[config.mk]
export PLATFORM = asap7
export DESIGN_NAME = otter_exec_ctrl
export DESIGN_NICKNAME = d
export VERILOG_FILES = /design/src/rtl/otter_exec_ctrl.sv
export SDC_FILE = /design/constraint.sdc
export NUM_CORES = 1
export LEC_CHECK = 0
export BUFFER_PORTS_ARGS = -buffer_cell BUFx2_ASAP7_75t_R
export CORE_MARGIN = 1.5
export CORE_UTILIZATION = 42
export CORNER = TC
export CTS_BUF_LIST = BUFx2_ASAP7_75t_R BUFx4_ASAP7_75t_R BUFx8_ASAP7_75t_R
export CTS_CLUSTER_SIZE = 30
export DETAILED_ROUTE_END_ITERATION = 10
export GPL_TIMING_DRIVEN = 0
export PLACE_DENSITY_LB_ADDON = 0.1
export SYNTH_ARGS = -nofsm -noshare
export SYNTH_HDL_FRONTEND = slang
export SYNTH_SLANG_ARGS = --single-unit
[constraint.sdc]
# times in ps, capacitances in fF
create_clock -name CLK -period 254 [get_ports CLK]
set_input_delay 38.1 -clock CLK [delete_from_list [all_inputs] [get_ports CLK]]
set_output_delay 38.1 -clock CLK [all_outputs]
set_load 1 [all_outputs]
[src/rtl/otter_exec_ctrl.sv]
// Multi-cycle control unit for the OTTER RV32I core.
// Sequences INIT/FETCH/EXEC/WRITEBACK/INTERRUPT and decodes IR into datapath controls.
module otter_exec_ctrl #(
    parameter int RESET_PC_HOLD = 1
) (
    input  logic        CLK,
    input  logic        RST_N,
    input  logic [31:0] IR,
    input  logic        BR_EQ,
    input  logic        BR_LT,
    input  logic        BR_LTU,
    input  logic        INTR,
    input  logic        MIE,
    output logic [3:0]  ALU_FUN,
    output logic        ALU_SRCA,
    output logic [1:0]  ALU_SRCB,
    output logic [1:0]  RF_WR_SEL,
    output logic [2:0]  PC_SOURCE,
    output logic        PC_WRITE,
    output logic        REG_WRITE,
    output logic        MEM_RDEN1,
    output logic        MEM_RDEN2,
    output logic        MEM_WE2,
    output logic        INT_TAKEN,
    output logic        ILLEGAL
);

    typedef enum logic [2:0] {
        ST_INIT,
        ST_FETCH,
        ST_EXEC,
        ST_WB,
        ST_INTR
    } state_t;

    localparam logic [6:0] OP_RTYPE  = 7'b0110011;
    localparam logic [6:0] OP_IMM    = 7'b0010011;
    localparam logic [6:0] OP_LUI    = 7'b0110111;
    localparam logic [6:0] OP_AUIPC  = 7'b0010111;
    localparam logic [6:0] OP_JAL    = 7'b1101111;
    localparam logic [6:0] OP_JALR   = 7'b1100111;
    localparam logic [6:0] OP_BRANCH = 7'b1100011;
    localparam logic [6:0] OP_STORE  = 7'b0100011;
    localparam logic [6:0] OP_LOAD   = 7'b0000011;

    localparam logic [2:0] HOLD_LAST = 3'(RESET_PC_HOLD - 1);

    state_t     state_q, state_d;
    logic [2:0] hold_q, hold_d;

    logic [6:0] opcode;
    logic [2:0] funct3;
    logic       irq;
    logic       br_taken;
    logic       is_r, is_imm, is_lui, is_auipc, is_jal;
    logic       is_jalr, is_br, is_st, is_ld;
    logic       unused_ir;

    assign opcode    = IR[6:0];
    assign funct3    = IR[14:12];
    assign irq       = INTR & MIE;
    assign unused_ir = ^{IR[31], IR[29:15], IR[11:7]};

    assign is_r     = (opcode == OP_RTYPE);
    assign is_imm   = (opcode == OP_IMM);
    assign is_lui   = (opcode == OP_LUI);
    assign is_auipc = (opcode == OP_AUIPC);
    assign is_jal   = (opcode == OP_JAL);
    assign is_jalr  = (opcode == OP_JALR);
    assign is_br    = (opcode == OP_BRANCH);
    assign is_st    = (opcode == OP_STORE);
    assign is_ld    = (opcode == OP_LOAD);

    // 010/011 are not branch encodings and fall through to not-taken.
    always_comb begin
        br_taken = 1'b0;
        case (funct3)
            3'b000:  br_taken = BR_EQ;
            3'b001:  br_taken = ~BR_EQ;
            3'b100:  br_taken = BR_LT;
            3'b101:  br_taken = ~BR_LT;
            3'b110:  br_taken = BR_LTU;
            3'b111:  br_taken = ~BR_LTU;
            default: br_taken = 1'b0;
        endcase
    end

    always_ff @(posedge CLK or negedge RST_N) begin
        if (!RST_N) begin
            state_q <= ST_INIT;
            hold_q  <= 3'd0;
        end else begin
            state_q <= state_d;
            hold_q  <= hold_d;
        end
    end

    always_comb begin
        state_d   = state_q;
        hold_d    = hold_q;
        ALU_FUN   = 4'b0000;
        ALU_SRCA  = 1'b0;
        ALU_SRCB  = 2'd0;
        RF_WR_SEL = 2'd0;
        PC_SOURCE = 3'd0;
        PC_WRITE  = 1'b0;
        REG_WRITE = 1'b0;
        MEM_RDEN1 = 1'b0;
        MEM_RDEN2 = 1'b0;
        MEM_WE2   = 1'b0;
        INT_TAKEN = 1'b0;
        ILLEGAL   = 1'b0;

        case (state_q)
            ST_INIT: begin
                if (hold_q == HOLD_LAST) begin
                    state_d = ST_FETCH;
                    hold_d  = 3'd0;
                end else begin
                    hold_d  = hold_q + 3'd1;
                end
            end

            ST_FETCH: begin
                MEM_RDEN1 = 1'b1;
                state_d   = ST_EXEC;
            end

            ST_EXEC: begin
                state_d  = irq ? ST_INTR : ST_FETCH;
                PC_WRITE = 1'b1;
                unique case (1'b1)
                    is_r: begin
                        ALU_FUN   = {IR[30], funct3};
                        RF_WR_SEL = 2'd3;
                        REG_WRITE = 1'b1;
                    end
                    is_imm: begin
                        // Only the shift-right encoding uses IR[30] as ALU_FUN[3].
                        ALU_FUN   = {(funct3 == 3'b101) ? IR[30] : 1'b0, funct3};
                        ALU_SRCB  = 2'd1;
                        RF_WR_SEL = 2'd3;
                        REG_WRITE = 1'b1;
                    end
                    is_lui: begin
                        ALU_FUN   = 4'b1001;
                        ALU_SRCA  = 1'b1;
                        RF_WR_SEL = 2'd3;
                        REG_WRITE = 1'b1;
                    end
                    is_auipc: begin
                        ALU_SRCA  = 1'b1;
                        ALU_SRCB  = 2'd3;
                        RF_WR_SEL = 2'd3;
                        REG_WRITE = 1'b1;
                    end
                    is_jal: begin
                        REG_WRITE = 1'b1;
                        PC_SOURCE = 3'd3;
                    end
                    is_jalr: begin
                        REG_WRITE = 1'b1;
                        PC_SOURCE = 3'd1;
                    end
                    is_br: begin
                        PC_SOURCE = br_taken ? 3'd2 : 3'd0;
                    end
                    is_st: begin
                        ALU_SRCB = 2'd2;
                        MEM_WE2  = 1'b1;
                    end
                    is_ld: begin
                        ALU_SRCB  = 2'd1;
                        MEM_RDEN2 = 1'b1;
                        PC_WRITE  = 1'b0;
                        state_d   = ST_WB;
                    end
                    default: begin
                        ILLEGAL = 1'b1;
                    end
                endcase
            end

            ST_WB: begin
                // Keep the load address on the bus while data returns.
                ALU_SRCB  = 2'd1;
                RF_WR_SEL = 2'd2;
                REG_WRITE = 1'b1;
                PC_WRITE  = 1'b1;
                state_d   = irq ? ST_INTR : ST_FETCH;
            end

            ST_INTR: begin
                PC_WRITE  = 1'b1;
                PC_SOURCE = 3'd4;
                INT_TAKEN = 1'b1;
                state_d   = ST_FETCH;
            end

            default: begin
                state_d = ST_INIT;
                hold_d  = 3'd0;
            end
        endcase
    end

endmodule

### Word level (Yosys, flattened, before mapping)

Index checks and enable logic that the tools add are counted.
Widths: inputs -> output; s select.

| word-level totals | value |
|---|---|
| bits in registers | 6 |
| input bits | 39 |
| output and inout bits | 19 |

| cells by class | value |
|---|---|
| $add $sub $neg | 1 |
| eq/ne operators | 19 |
| multiplexer cells | 31 |
| bitwise logic cells | 4 |
| reduce and logical (&&, ||, !) cells | 10 |

Operators with widths:

| kind | number |
|---|---|
| $eq 7x6->1 const B | 3 |
| $eq 7x7->1 const B | 3 |
| $eq 3x3->1 const B | 5 |
| $pmux 3 s5 | 1 |
| $eq 7x5->1 const B | 2 |
| $mux 1 | 13 |
| $mux 3 | 4 |
| $pmux 2 s3 | 2 |
| $pmux 3 s2 | 2 |
| $pmux 4 s3 | 1 |
| $logic_not 3->1 | 3 |
| $reduce_or 9->1 | 1 |
| $pmux 2 s2 | 2 |
| $reduce_or 4->1 | 2 |
| $eq 7x2->1 const B | 1 |
| $eq 3x1->1 const B | 2 |
| $eq 3x2->1 const B | 2 |
| $pmux 1 s6 | 1 |
| $reduce_or 2->1 | 3 |
| $reduce_or 6->1 | 1 |
| $mux 2 | 2 |
| $mux 4 | 1 |
| $pmux 1 s2 | 2 |
| $add 3x1->3 const B | 1 |
| 3 further kinds | 5 |

### Logic depth before layout (Yosys ltp)

Gate-level depths: netlist of the first run.

| depth | value |
|---|---|
| depth after elaboration | 5 |
| mapped depth | 5 |

### Worst setup path before layout of the first run

Ideal clock, no wire load.

| timing | value |
|---|---|
| kind | reg2out |
| from | register state_q[1] |
| to | output REG_WRITE |
| arrival time | 189.5 ps |
| data required time | 215.9 ps |
| path slack | 26.4 ps |
| stages on the path, launching flop included | 5 |
| buffers on the path | 0 |
| cell sequence | DFFASRHQNx1 -> INVx1 -> AND3x4 -> AND4x2 -> OR2x2 |

| on the way | value |
|---|---|
| longest elaborated chain between the ends | 2 |
| elaborated cells between the ends (all ways) | 3 |
| those cells by class | eq/ne (2); mux (1) |

RTL lines:

| item | line | text |
|---|---|---|
| start: declaration | 48 | `state_t state_q, state_d;` |
| start signal: assignment | 93 | `state_q <= state_d;` |
| $eq 3x2->1 | 114 | `case (state_q)` |
| $pmux 1 s2 * | 114 |  |
| end: declaration | 20 | `output logic REG_WRITE,` |

Every way passes the cells marked *; elsewhere a longest branch is shown, timed or not.

### Worst setup path after layout of the first run

Same ends and word-level chain as after synthesis.

==> qor_table.md, run 1 <==
| Stage | Quantity | Value |
|---|---|---|
| outcome | Outcome | finished, violations left |
| outcome | Failing checks | setup timing |
| yosys | Area share of the largest cell type after synthesis | 21.4% |
| grt | M2 demand-to-capacity share in global routing | 9.05% |
| placement | Minimum setup slack after placement | 0.338 ps |
| route | Final routed wire length divided by cell count | 1.45 um |
| route | Number of optimization iterations in the first detailed-route pass | 2 |
| placement | Post-place instance area | 14.5 um2 |
| grt | Vias in the first global route | 1029 |
| power and ir drop | Static Leak | 14.9 nW |
| finish | Number of standard cells in the layout, taps in and fillers out | 184 |
| yosys | Share of synthesized flip-flops with an asynchronous set or reset | 100% |
| route | DRC violations left | 0 |
| yosys | Synth Cell Area | 10.6 um2 |
| die | Row count | 18 |
| yosys | Most used flip-flop cell after synthesis | DFFASRHQNx1 |
| timing | Slew Limit Headroom | 81.7% |
| route | Total detailed-routing wirelength | 267 um |
| power and ir drop | P_sw | 0.0837 mW |
| timing | Fmax | 3.85 GHz |
| job | Max-cap violations | 0 |
| route | Vias | 1048 |
| hold path | Type of the most critical hold path | in2async |
| yosys | Count of warnings emitted by yosys | 1 |
| grt | All-layer global routing usage | 4.92% |
| clock tree | TritonCTS buffer count | 3 |
| grt | Wire length of the first global-routing pass | 428 um |
| critical path | Worst Setup End Kind | output port |
| power and ir drop | Final Total Pwr | 0.209 mW |
| timing | Actual slew at the worst max-slew pin | 58.5 ps |
| timing | RSZ-0062 raised after global routing | yes |
| timing | Final Hold Violating Endpoints | 0 |
| placement | Estimated wirelength of the detail-placed design | 218 um |
| finish | Number of nets in the finished design | 189 |
| die | Die Span X | 8.03 um |
| timing | Number of max-slew violations in the final report | 0 |
| grt | Pin count of the biggest net entering global routing | 11 |
| yosys | Synthesized area per cell | 0.116 um2 |
| power and ir drop | Register share of total power | 14.7% |
| power and ir drop | Power share of the combinational group | 75.0% |
| grt | Global-route congestion overflow total | 0 |
| power and ir drop | Switching power as a share of total power | 40.1% |
| power and ir drop | Peak supply drop | 5.95 mV |
| critical path | CP startpoint kind | register |
| die | Effective utilization at floorplan | 44.0% |
| route | Initial detailed-routing violation count | 12 |
| critical path | Worst EP required | 216 ps |
| yosys | Sequential element share of the synthesized area | 21.4% |
| clock tree | Clock transition at the registers of the reported paths | 12 ps |
| die | Core area | 24.1 um2 |
| yosys | Yosys cell types | 35 |
| grt | M4 usage in global routing | 3.35% |
| route | Antenna Nets Post-Route | 0 |
| critical path | Setup CP Type | reg2out |
| clock tree | CTS tree | done |
| clock tree | Clock root cell | BUFx2 |
| power and ir drop | Internal power component | 0.125 mW |
| finish | Diode count | 0 |
| finish | Area growth syn-to-layout | 50.9% |
| clock tree | Clock Tree Buf Depth | 2 |
| timing | Fin crit share | 102% |
| grt | Highest-utilization routing layer at the global route stage | M3 |
| grt | GR Layer Usage M3 | 9.06% |
| clock tree | Clock sinks | 6 |
| die | I/O Pins | 58 |
| placement | Gpl congestion | 0.500 |
| clock tree | Clock latency on the worst-skew pair | 36 ps |
| power and ir drop | Fraction of power consumed by the clock network | 10.3% |
| critical path | Crit Path Max Fanout | 3 |
| die | DIE AREA | 64.5 um2 |
| finish | Final Cell Area | 16.0 um2 |
| yosys | Leading cell types by total area after synthesis | DFFASRHQNx1, AND2x2, AO21x1, NAND2x1, OAI21x1 |
| clock tree | Maximum level of the CTS H-tree | 1 |
| placement | Buffers on Ports | 36 |
| power and ir drop | Power Density | 13000 mW/mm2 |
| route | Vias per Instance | 5.70 |
| finish | Share of layout cells above drive strength 1 | 59.5% |
| timing | Min Clock Period, post-route | 259 ps |
| yosys | Total of flip-flops plus latches after synthesis | 6 |
| yosys | Leading area contributor after synthesis | DFFASRHQNx1 |
| timing | Count of final setup violators | 4 |
| die | Die Height | 8.03 um |
| placement | Placed cell count | 169 |
| timing | Setup skew after layout | 1.34 ps |
| critical path | Arrival time reported for the critical path endpoint | 221 ps |
| yosys | Count of mapped cells out of synthesis | 92 |
| timing | Final setup slack of the worst path | -5.50 ps |
[registers in the layout, indices dropped and copies added (netlist names)]
signal / count
hold_q: 3
state_q: 3
[Yosys cell counts, types with 2 or more instances]
library cell  instances
INVx2                 2
OR4x1                 3
OA211x2               3
INVx1                 9
AO21x1                8
OA21x2                3
OAI21x1               4
DFFASRHQNx1           6
NOR2x1                3
AO32x1                2
AND3x1                5
OR3x1                 3
AOI21x1               3
NAND2x1               6
AND2x2               11
AND3x2                2
[layer usage]
layer  vias to the layer above  wire (um)
M4                          18         29
M6                           0          0
M2                         548         98
M3                          57        119
M1                         425          -
M5                           0         20
M7                           -          0
[cell type report]
type                       instances  area, um2
buffer                             4      0.452
clock buffer                       3      0.219
fill                             165       8.11
inverter                          12      0.598
multi-input combinational         69       7.36
sequential                         6       2.27
tap                               36       1.05
tie                                6      0.262
timing repair buffer              48       3.82
[placed cells by master, fill, tap and decap left out, types with 2 or more instances in the layout]
cell type    netlist  final
AND2x2            11     10
OA211x2            3      3
BUFx2              1     36
AOI21x1            3      3
NOR2x1             3      3
OAI21x1            4      4
AND2x4             1      2
INVx2              2      3
DFFASRHQNx1        6      6
BUFx3              1     15
AO21x1             8      8
NAND2x1            6      6
OR4x1              3      3
AND3x1             5      5
AO32x1             2      2
INVx1              9      8
OA21x2             3      3
OR3x1              3      3
TIEHIx1            1      6
AND3x2             2      2
BUFx6f             1      3
[worst paths after layout]
kind | slack (ps) | startpoint | cells after the start | endpoint
worst min-delay path | 12 | RST_N | 2 | hold_q[1]
worst max register to register | 28 | state_q[1] | 6 | hold_q[0]
worst min register to register | 77 | hold_q[2] | 2 | hold_q[2]
worst max-delay path | -5 | state_q[1] | 5 | REG_WRITE
min in group CLK | 42 | MIE | 4 | state_q[2]
max in group asynchronous | 228 | RST_N | 2 | state_q[1]
[kinds of logic after synthesis]
logic type | count (synthesis) | share of synthesized area, %
buffers and inverters | 16 | 9.47
AND/OR/NAND/NOR | 42 | 40.5
other | 1 | 0.412
AO/OA/AOI/OAI | 25 | 25.2
flip-flops | 6 | 21.4
XOR/XNOR | 2 | 3.02
[critical path: stages (launching register included)]
cell and delay (ps):
DFFASRHQNx1 64, INVx2 19, AND3x4 30, AND4x2 37, OR2x2 20, BUFx3 16
[through the flow]
stage / util (%) / hold WS [ps] / setup TNS (ps)
floorplan: - / 16.9 / 0
global placement: 60.1 / 35.7 / 0
detailed placement: 60.1 / 36.0 / 0
CTS: 64.8 / 11.5 / -15.9
global route: 66.4 / 11.1 / -51.0
finish: 66.4 / 11.7 / -15.3
[what timing repair did]
item                       4_1_cts  5_1_grt
hold buffers                     1        0
pin swaps                        4        1
setup endpoints to repair       12        7
gates resized for setup          4        5
hold endpoints to repair         6        0
setup buffers                    8        3
[power by group through the flow]
stage                     registers, mW  clock network [mW]  logic [mW]
after floorplan                  0.0318                   0      0.0838
after global placement           0.0321                   0       0.112
after detailed placement         0.0323                   0       0.113
after CTS                        0.0306              0.0218       0.142
after global routing             0.0308              0.0232       0.163
final                            0.0306              0.0215       0.157
Power figures use the tool's default switching activity.
==> run 2: changes to the inputs <==
- ABC_AREA: unset -> 1
==> run 2 against run 1 <==
Against the previous run:
- the flow still finishes with violations (setup timing)
- combinational power fell by 12%
- global-route usage fell by 0.10 points
- register-to-register slack barely moved
- sequential share of layout area fell by 0.89 points
- largest power group unchanged
==> qor_table.md, run 2 <==
| Stage | Quantity | Value | Delta |
|---|---|---|---|
| die | Core area | 26.9 um2 | +11% |
| yosys | Leading cell types by total area after synthesis | DFFASRHQNx1, NOR2x1, NAND2x1, AOI21x1, INVx1 |  |
| clock tree | Maximum level of the CTS H-tree | 1 | unchanged |
| yosys | Count of warnings emitted by yosys | 1 | unchanged |
| timing | Setup TNS after final layout | -113 ps | -97.2 ps |
| yosys | Leading cell types by count after synthesis | INVx1, NOR2x1, NAND2x1 |  |
| yosys | Synth Cell Area | 11.6 um2 | +9.6% |
| finish | Diode count | 0 | unchanged |
| route | DRC violations left | 0 | unchanged |
| timing | Worst slack on hold paths | 12.2 ps | +0.505 ps |
| critical path | Cell count along the critical path | 6 | +1 |
| placement | Minimum setup slack after placement | 10.6 ps | +10.2 ps |
| finish | Sequential cell area | 2.27 um2 | unchanged |
| yosys | Sequential element share of the synthesized area | 19.5% | -1.9 points |
| power and ir drop | Final Total Pwr | 0.193 mW | -7.6% |
| timing | Actual slew at the worst max-slew pin | 74.2 ps | +15.7 ps |
| critical path | Critical path capture point | ALU_SRCB[0] |  |
| critical path | Most Frequent Cell on Critical Path | INVx1 |  |
| die | Die Height | 8.27 um | +2.9% |
| yosys | Synthesized area per cell | 0.106 um2 | -8.3% |
| route | Total detailed-routing wirelength | 260 um | -2.6% |
| route | Vias per Instance | 5.05 | -11% |
| finish | Area growth syn-to-layout | 46.9% |  |
| yosys | Leading area contributor after synthesis | DFFASRHQNx1 |  |
| critical path | Worst EP required | 216 ps | about the same |
| job | Max-cap violations | 0 | unchanged |
| hold path | Type of the most critical hold path | in2async |  |
| power and ir drop | Peak supply drop | 7.34 mV | +23% |
| timing | Number of max-slew violations in the final report | 0 | unchanged |
| timing | Final Hold Violating Endpoints | 0 | unchanged |
| critical path | CP startpoint kind | register |  |
| power and ir drop | Power Density | 11300 mW/mm2 | -13% |
| timing | Slew Limit Headroom | 76.8% | -4.9 points |
| yosys | Share of synthesized flip-flops with an asynchronous set or reset | 100% | unchanged |
| grt | Global-route congestion overflow total | 0 | unchanged |
| finish | Highest-count cells in the layout ignoring fill and taps | BUFx2, BUFx3, INVx1, NOR2x1, NAND2x1 |  |
| grt | Wire length of the first global-routing pass | 434 um | +1.4% |
| timing | Final setup slack of the worst path | -13.3 ps | -7.82 ps |
| yosys | Total of flip-flops plus latches after synthesis | 6 | unchanged |
| route | Initial detailed-routing violation count | 6 | -6 |
| timing | Min Clock Period, post-route | 267 ps | +7.82 ps |
| critical path | Critical Path Max Stage Delay | 68 ps | +4 ps |
| yosys | Area share of the largest cell type after synthesis | 19.5% | -1.9 points |
| finish | Biggest regs | hold_q (3), state_q (3) |  |
| timing | Fmax | 3.74 GHz | -2.9% |
| finish | Commonest non-fill, non-tap cell in the layout | BUFx2 |  |
| critical path | Critical Path Start | state_q[0] |  |
| critical path | Critical path buffers and inverters | 3 | +1 |
| die | Effective utilization at floorplan | 43.4% | -0.67 points |
| yosys | Count of mapped cells out of synthesis | 110 | +20% |
| outcome | Outcome | finished, violations left |  |
| finish | Number of nets in the finished design | 205 | +8.5% |
| critical path | Worst-path cell chain | INVx1 -> AND3x2 -> INVx1 -> OA21x2 -> AOI21x1 -> BUFx2 |  |
| clock tree | Clock sinks | 6 | unchanged |
| critical path | Worst Reg2Reg Path Length in Cells | 7 | +1 |
| finish | Area occupied by multi-input gates | 8.24 um2 | +12% |
| placement | Buffers on Ports | 35 | -2.8% |
| clock tree | TritonCTS buffer count | 3 | unchanged |
| critical path | Crit Path Max Fanout | 4 | +1 |
| yosys | Most used flip-flop cell after synthesis | DFFASRHQNx1 |  |
| critical path | R2r endpoint | state_q[1] |  |
| critical path | Worst Setup End Kind | output port |  |
| clock tree | Clock Tree Buf Depth | 2 | unchanged |
| critical path | CP max-delay cell | DFFASRHQNx1 |  |
| yosys | Yosys cell types | 24 | -31% |
| grt | All-layer global routing usage | 4.82% | -0.10 points |
| finish | Share of layout cells above drive strength 1 | 49.4% | -10 points |
| finish | Final Cell Area | 17.1 um2 | +6.7% |
| grt | Pin count of the biggest net entering global routing | 8 | -3 |
| clock tree | CTS tree | done |  |
| placement | Post-place instance area | 15.5 um2 | +6.9% |
| route | Number of optimization iterations in the first detailed-route pass | 2 | unchanged |
| die | DIE AREA | 68.3 um2 | +6.0% |
| clock tree | Clock root cell | BUFx2 |  |
| grt | Vias in the first global route | 1055 | +2.5% |
| critical path | Arrival time reported for the critical path endpoint | 229 ps | +8 ps |
| clock tree | Clock latency on the worst-skew pair | 35 ps | about the same |
| die | Row count | 19 | +1 |
| power and ir drop | Static Leak | 16.4 nW | +10% |
| route | Vias | 1020 | -2.7% |
| placement | Gpl congestion | 0.515 | +3.0% |
| critical path | Kind of cell adding the most delay to the critical path | flip-flops |  |
| route | Antenna Nets Post-Route | 0 | unchanged |
| critical path | Setup CP Type | reg2out |  |
| critical path | Crit Reg-Reg Startpoint | state_q[1] |  |
| die | Die Span X | 8.27 um | +2.9% |
| placement | Estimated wirelength of the detail-placed design | 224 um | +3.2% |
| outcome | Failing checks | setup timing |  |
| timing | Count of final setup violators | 14 | +10 |
| timing | Fin crit share | 105% | +3.1 points |
| finish | FILL cells | 162 | -1.8% |
| route | Final routed wire length divided by cell count | 1.29 um | -11% |
| clock tree | Clock transition at the registers of the reported paths | 12 ps | about the same |
| timing | Setup skew after layout | 1.45 ps | +0.103 ps |
| timing | RSZ-0062 raised after global routing | yes |  |
| critical path | R2R Setup Slk | 27 ps | about the same |
| die | I/O Pins | 58 | unchanged |
[run 2: what timing repair did]
action	CTS	global route
setup endpoints to repair	16	15
endpoints found under the hold margin	6	0
setup buffers	8	2
pin swaps	5	4
gates resized for setup	15	1
hold buffers	1	0
[run 2: area by class of cell]
cell class,instances,area share [%]
plain buffers,2,0.852
clock buffers,3,1.28
multi-input cells,80,48.1
well taps,38,6.47
tie cells,6,1.53
inverters,21,6.30
repair buffers,46,22.1
flip-flops and latches,6,13.3
[run 2: kinds of logic (layout without fill, tap and decap cells)]
family / after synthesis / after routing / synth area share [%]
buffers and inverters: 23 / 72 / 10.5
AOI/OAI and AO/OA: 21 / 21 / 19.8
DFF: 6 / 6 / 19.5
other: 1 / 6 / 0.375
and+or+nand+nor: 59 / 59 / 49.8
[run 2: metal layers]
| metal | global-route usage, % | vias up | routed length [um] |
|---|---|---|---|
| M1 | - | 445 | - |
| M2 | 9.41 | 504 | 95 |
| M3 | 8.65 | 53 | 111 |
| M4 | 3.75 | 18 | 34 |
| M5 | 1.97 | 0 | 20 |
| M6 | 0 | 0 | 0 |
| M7 | 0 | - | 0 |
[run 2: stage by stage]
stage / utilization, % / std cells
finish: 63.7 / 202
global route: 63.7 / 202
CTS: 62.8 / 200
detailed placement: 57.8 / 188
global placement: 57.8 / 188
floorplan: - / 115
[run 2: worst min path at each step]
stage,from,endpoint,slack (ps)
after CTS,RST_N,state_q[1],12
after global routing,RST_N,state_q[1],12
after detailed placement,RST_N,state_q[1],36
after global placement,RST_N,state_q[1],36
final,RST_N,state_q[1],12
after floorplan,RST_N,hold_q[0],17
[run 2: worst reg2reg max path: cells and delay by family (launching register included)]
family	cells	stage delay, ps
flops	1	68
buf+inv	4	50
simple gates	3	93
[run 2: report_power, final]
part / leakage, nW / internal, mW / switching, mW
Clock: 0.205 / 0.0119 / 0.00915
Combinational: 15.3 / 0.0727 / 0.0654
Sequential: 0.911 / 0.0280 / 0.00563
==> run 3: changes to the inputs <==
- CORE_UTILIZATION: 42 -> 44
- CTS_BUF_LIST: BUFx2_ASAP7_75t_R BUFx4_ASAP7_75t_R BUFx8_ASAP7_75t_R -> BUFx16f_ASAP7_75t_R
==> run 3 against run 2 <==
Against the previous run:
- the run still ends with setup timing unresolved
- critical path type unchanged
- core utilization increased by 7.9 points
- critical path depth unchanged
- sequential cell count unchanged
- clock-buffer cell count unchanged
==> qor_table.md, run 3 (synthesis results as in run 2) <==
| Stage | Quantity | Value | Delta |
|---|---|---|---|
| finish | Highest-count cells in the layout ignoring fill and taps | BUFx2, BUFx3, NOR2x1, INVx1, NAND2x1 |  |
| finish | Number of nets in the finished design | 204 | -0.49% |
| power and ir drop | Static Leak | 17.9 nW | +8.9% |
| route | Total detailed-routing wirelength | 260 um | unchanged |
| critical path | Worst-path cell chain | INVx3 -> AND3x4 -> INVx3 -> OR3x2 -> INVx4 -> BUFx6f |  |
| die | I/O Pins | 58 | unchanged |
| clock tree | Maximum level of the CTS H-tree | 1 | unchanged |
| route | Number of optimization iterations in the first detailed-route pass | 2 | unchanged |
| critical path | Worst Setup End Kind | output port |  |
| power and ir drop | Final Total Pwr | 0.272 mW | +41% |
| power and ir drop | Peak supply drop | 10.5 mV | +44% |
| timing | Min Clock Period, post-route | 263 ps | -4.12 ps |
| timing | Slew Limit Headroom | 80.1% | +3.2 points |
| outcome | Failing checks | setup timing |  |
| clock tree | TritonCTS buffer count | 3 | unchanged |
| timing | Final setup slack of the worst path | -9.20 ps | +4.12 ps |
| die | Core area | 24.9 um2 | -7.2% |
| critical path | Critical Path Max Stage Delay | 67 ps | about the same |
| finish | Share of layout cells above drive strength 1 | 49.7% | +0.30 points |
| finish | Area occupied by multi-input gates | 8.34 um2 | +1.2% |
| timing | Count of final setup violators | 14 | unchanged |
| timing | Setup skew after layout | 0.811 ps | -0.636 ps |
| route | Vias | 1034 | +1.4% |
| grt | Vias in the first global route | 1032 | -2.2% |
| clock tree | Clock latency on the worst-skew pair | 34 ps | about the same |
| timing | Setup TNS after final layout | -72.8 ps | +39.8 ps |
| timing | RSZ-0062 raised after global routing | yes |  |
| critical path | CP max-delay cell | DFFASRHQNx1 |  |
| timing | Fin crit share | 104% | -1.6 points |
| finish | Area growth syn-to-layout | 53.3% |  |
| route | Antenna Nets Post-Route | 0 | unchanged |
| die | Effective utilization at floorplan | 46.7% | +3.4 points |
| clock tree | Clock root cell | BUFx16f |  |
| outcome | Outcome | finished, violations left |  |
| clock tree | Clock sinks | 6 | unchanged |
| finish | Final Cell Area | 17.9 um2 | +4.3% |
| finish | Diode count | 0 | unchanged |
| finish | Biggest regs | hold_q (3), state_q (3) |  |
| clock tree | CTS tree | done |  |
| grt | Wire length of the first global-routing pass | 436 um | +0.46% |
| critical path | CP startpoint kind | register |  |
| die | Die Span X | 8.15 um | -1.5% |
| placement | Gpl congestion | 0.489 | -5.1% |
| grt | Pin count of the biggest net entering global routing | 8 | unchanged |
| critical path | Worst EP required | 216 ps | about the same |
| critical path | Worst Reg2Reg Path Length in Cells | 6 | -1 |
| timing | Fmax | 3.80 GHz | +1.6% |
| placement | Placed cell count | 186 | -1.1% |
| die | Row count | 18 | -1 |
| route | Vias per Instance | 5.20 | +2.9% |
| finish | Sequential cell area | 2.27 um2 | unchanged |
| timing | Actual slew at the worst max-slew pin | 63.8 ps | -10.4 ps |
| critical path | Setup CP Type | reg2out |  |
| clock tree | Clock Tree Buf Depth | 2 | unchanged |
| timing | Final Hold Violating Endpoints | 0 | unchanged |
| route | Final routed wire length divided by cell count | 1.31 um | +1.5% |
| route | DRC violations left | 0 | unchanged |
| clock tree | Clock transition at the registers of the reported paths | 7 ps | -5 ps |
| die | DIE AREA | 66.3 um2 | -2.9% |
| route | Initial detailed-routing violation count | 5 | -1 |
| job | Max-cap violations | 0 | unchanged |
| critical path | Most Frequent Cell on Critical Path | INVx3 |  |
| hold path | Type of the most critical hold path | in2async |  |
| placement | Post-place instance area | 15.5 um2 | -0.38% |
| die | Die Height | 8.15 um | -1.5% |
| finish | FILL cells | 160 | -1.2% |
| placement | Buffers on Ports | 35 | unchanged |
| finish | Commonest non-fill, non-tap cell in the layout | BUFx2 |  |
| grt | All-layer global routing usage | 5.06% | +0.25 points |
| grt | Global-route congestion overflow total | 0 | unchanged |
| critical path | Arrival time reported for the critical path endpoint | 225 ps | -4 ps |
| placement | Estimated wirelength of the detail-placed design | 225 um | +0.13% |
| critical path | Crit Path Max Fanout | 5 | +1 |
| finish | Number of standard cells in the layout, taps in and fillers out | 199 | -1.5% |
| timing | Number of max-slew violations in the final report | 0 | unchanged |
| power and ir drop | Power Density | 15200 mW/mm2 | +35% |
run 3: cell count changes in the layout (fill, tap and decap cells not counted), sizes merged:
cell | before | now
BUF | 51 | 50
run 3: report_power, final:
part           total, mW  internal (mW)  switching, mW
logic              0.140         0.0729         0.0672
registers         0.0337         0.0281        0.00559
clock network     0.0985         0.0812         0.0173
run 3: through the flow:
stage | utilization [%] | hold slack [ps] | setup slack [ps]
finish | 71.6 | 14.9 | -9.20
global route | 71.6 | 16.2 | -14.0
CTS | 71.6 | 14.9 | -7.82
detailed placement | 62.0 | 35.7 | 12.0
global placement | 62.0 | 35.5 | 14.1
floorplan | - | 16.9 | 36.6
run 3: final cells by class:
| type | instances | share of cell area, % |
|---|---|---|
| tie | 6 | 1.47 |
| clock buffer | 3 | 5.39 |
| inverter | 21 | 6.20 |
| tap | 36 | 5.88 |
| sequential | 6 | 12.7 |
| timing repair buffer | 45 | 20.8 |
| buffer | 2 | 0.816 |
| multi-input combinational | 80 | 46.7 |
run 3: critical path: cells and delay by family, from the launching register on:
family	cells	cell delay (ps)
buffers and inverters	4	48
flip-flops	1	67
AND/OR/NAND/NOR	2	74
run 3: timing repair:
action,in CTS,in global routing
endpoints found under the setup margin,13,14
gates resized for setup,20,0
hold buffers,1,0
pin swaps,6,2
endpoints found under the hold margin,6,0
setup buffers,9,0
run 3: metal layers:
metal / vias up / routed length, um / part of all wire (%) / GRT usage, %
M4: 26 / 24 / 9.2 / 2.50
M1: 443 / - / - / -
M7: - / 0 / 0 / 0
M6: 0 / 0 / 0 / 0
M2: 509 / 90 / 35 / 9.20
M5: 0 / 23 / 8.8 / 3.22
M3: 56 / 123 / 47 / 9.96
run 3: worst paths after layout:
kind	from	end	slack, ps
max	state_q[1]	MEM_RDEN2	-9
max reg2reg	state_q[1]	state_q[0]	38
min	RST_N	hold_q[1]	15
min reg2reg	hold_q[2]	hold_q[2]	76
max in group asynchronous	RST_N	state_q[2]	226
min in group CLK	MIE	state_q[2]	41
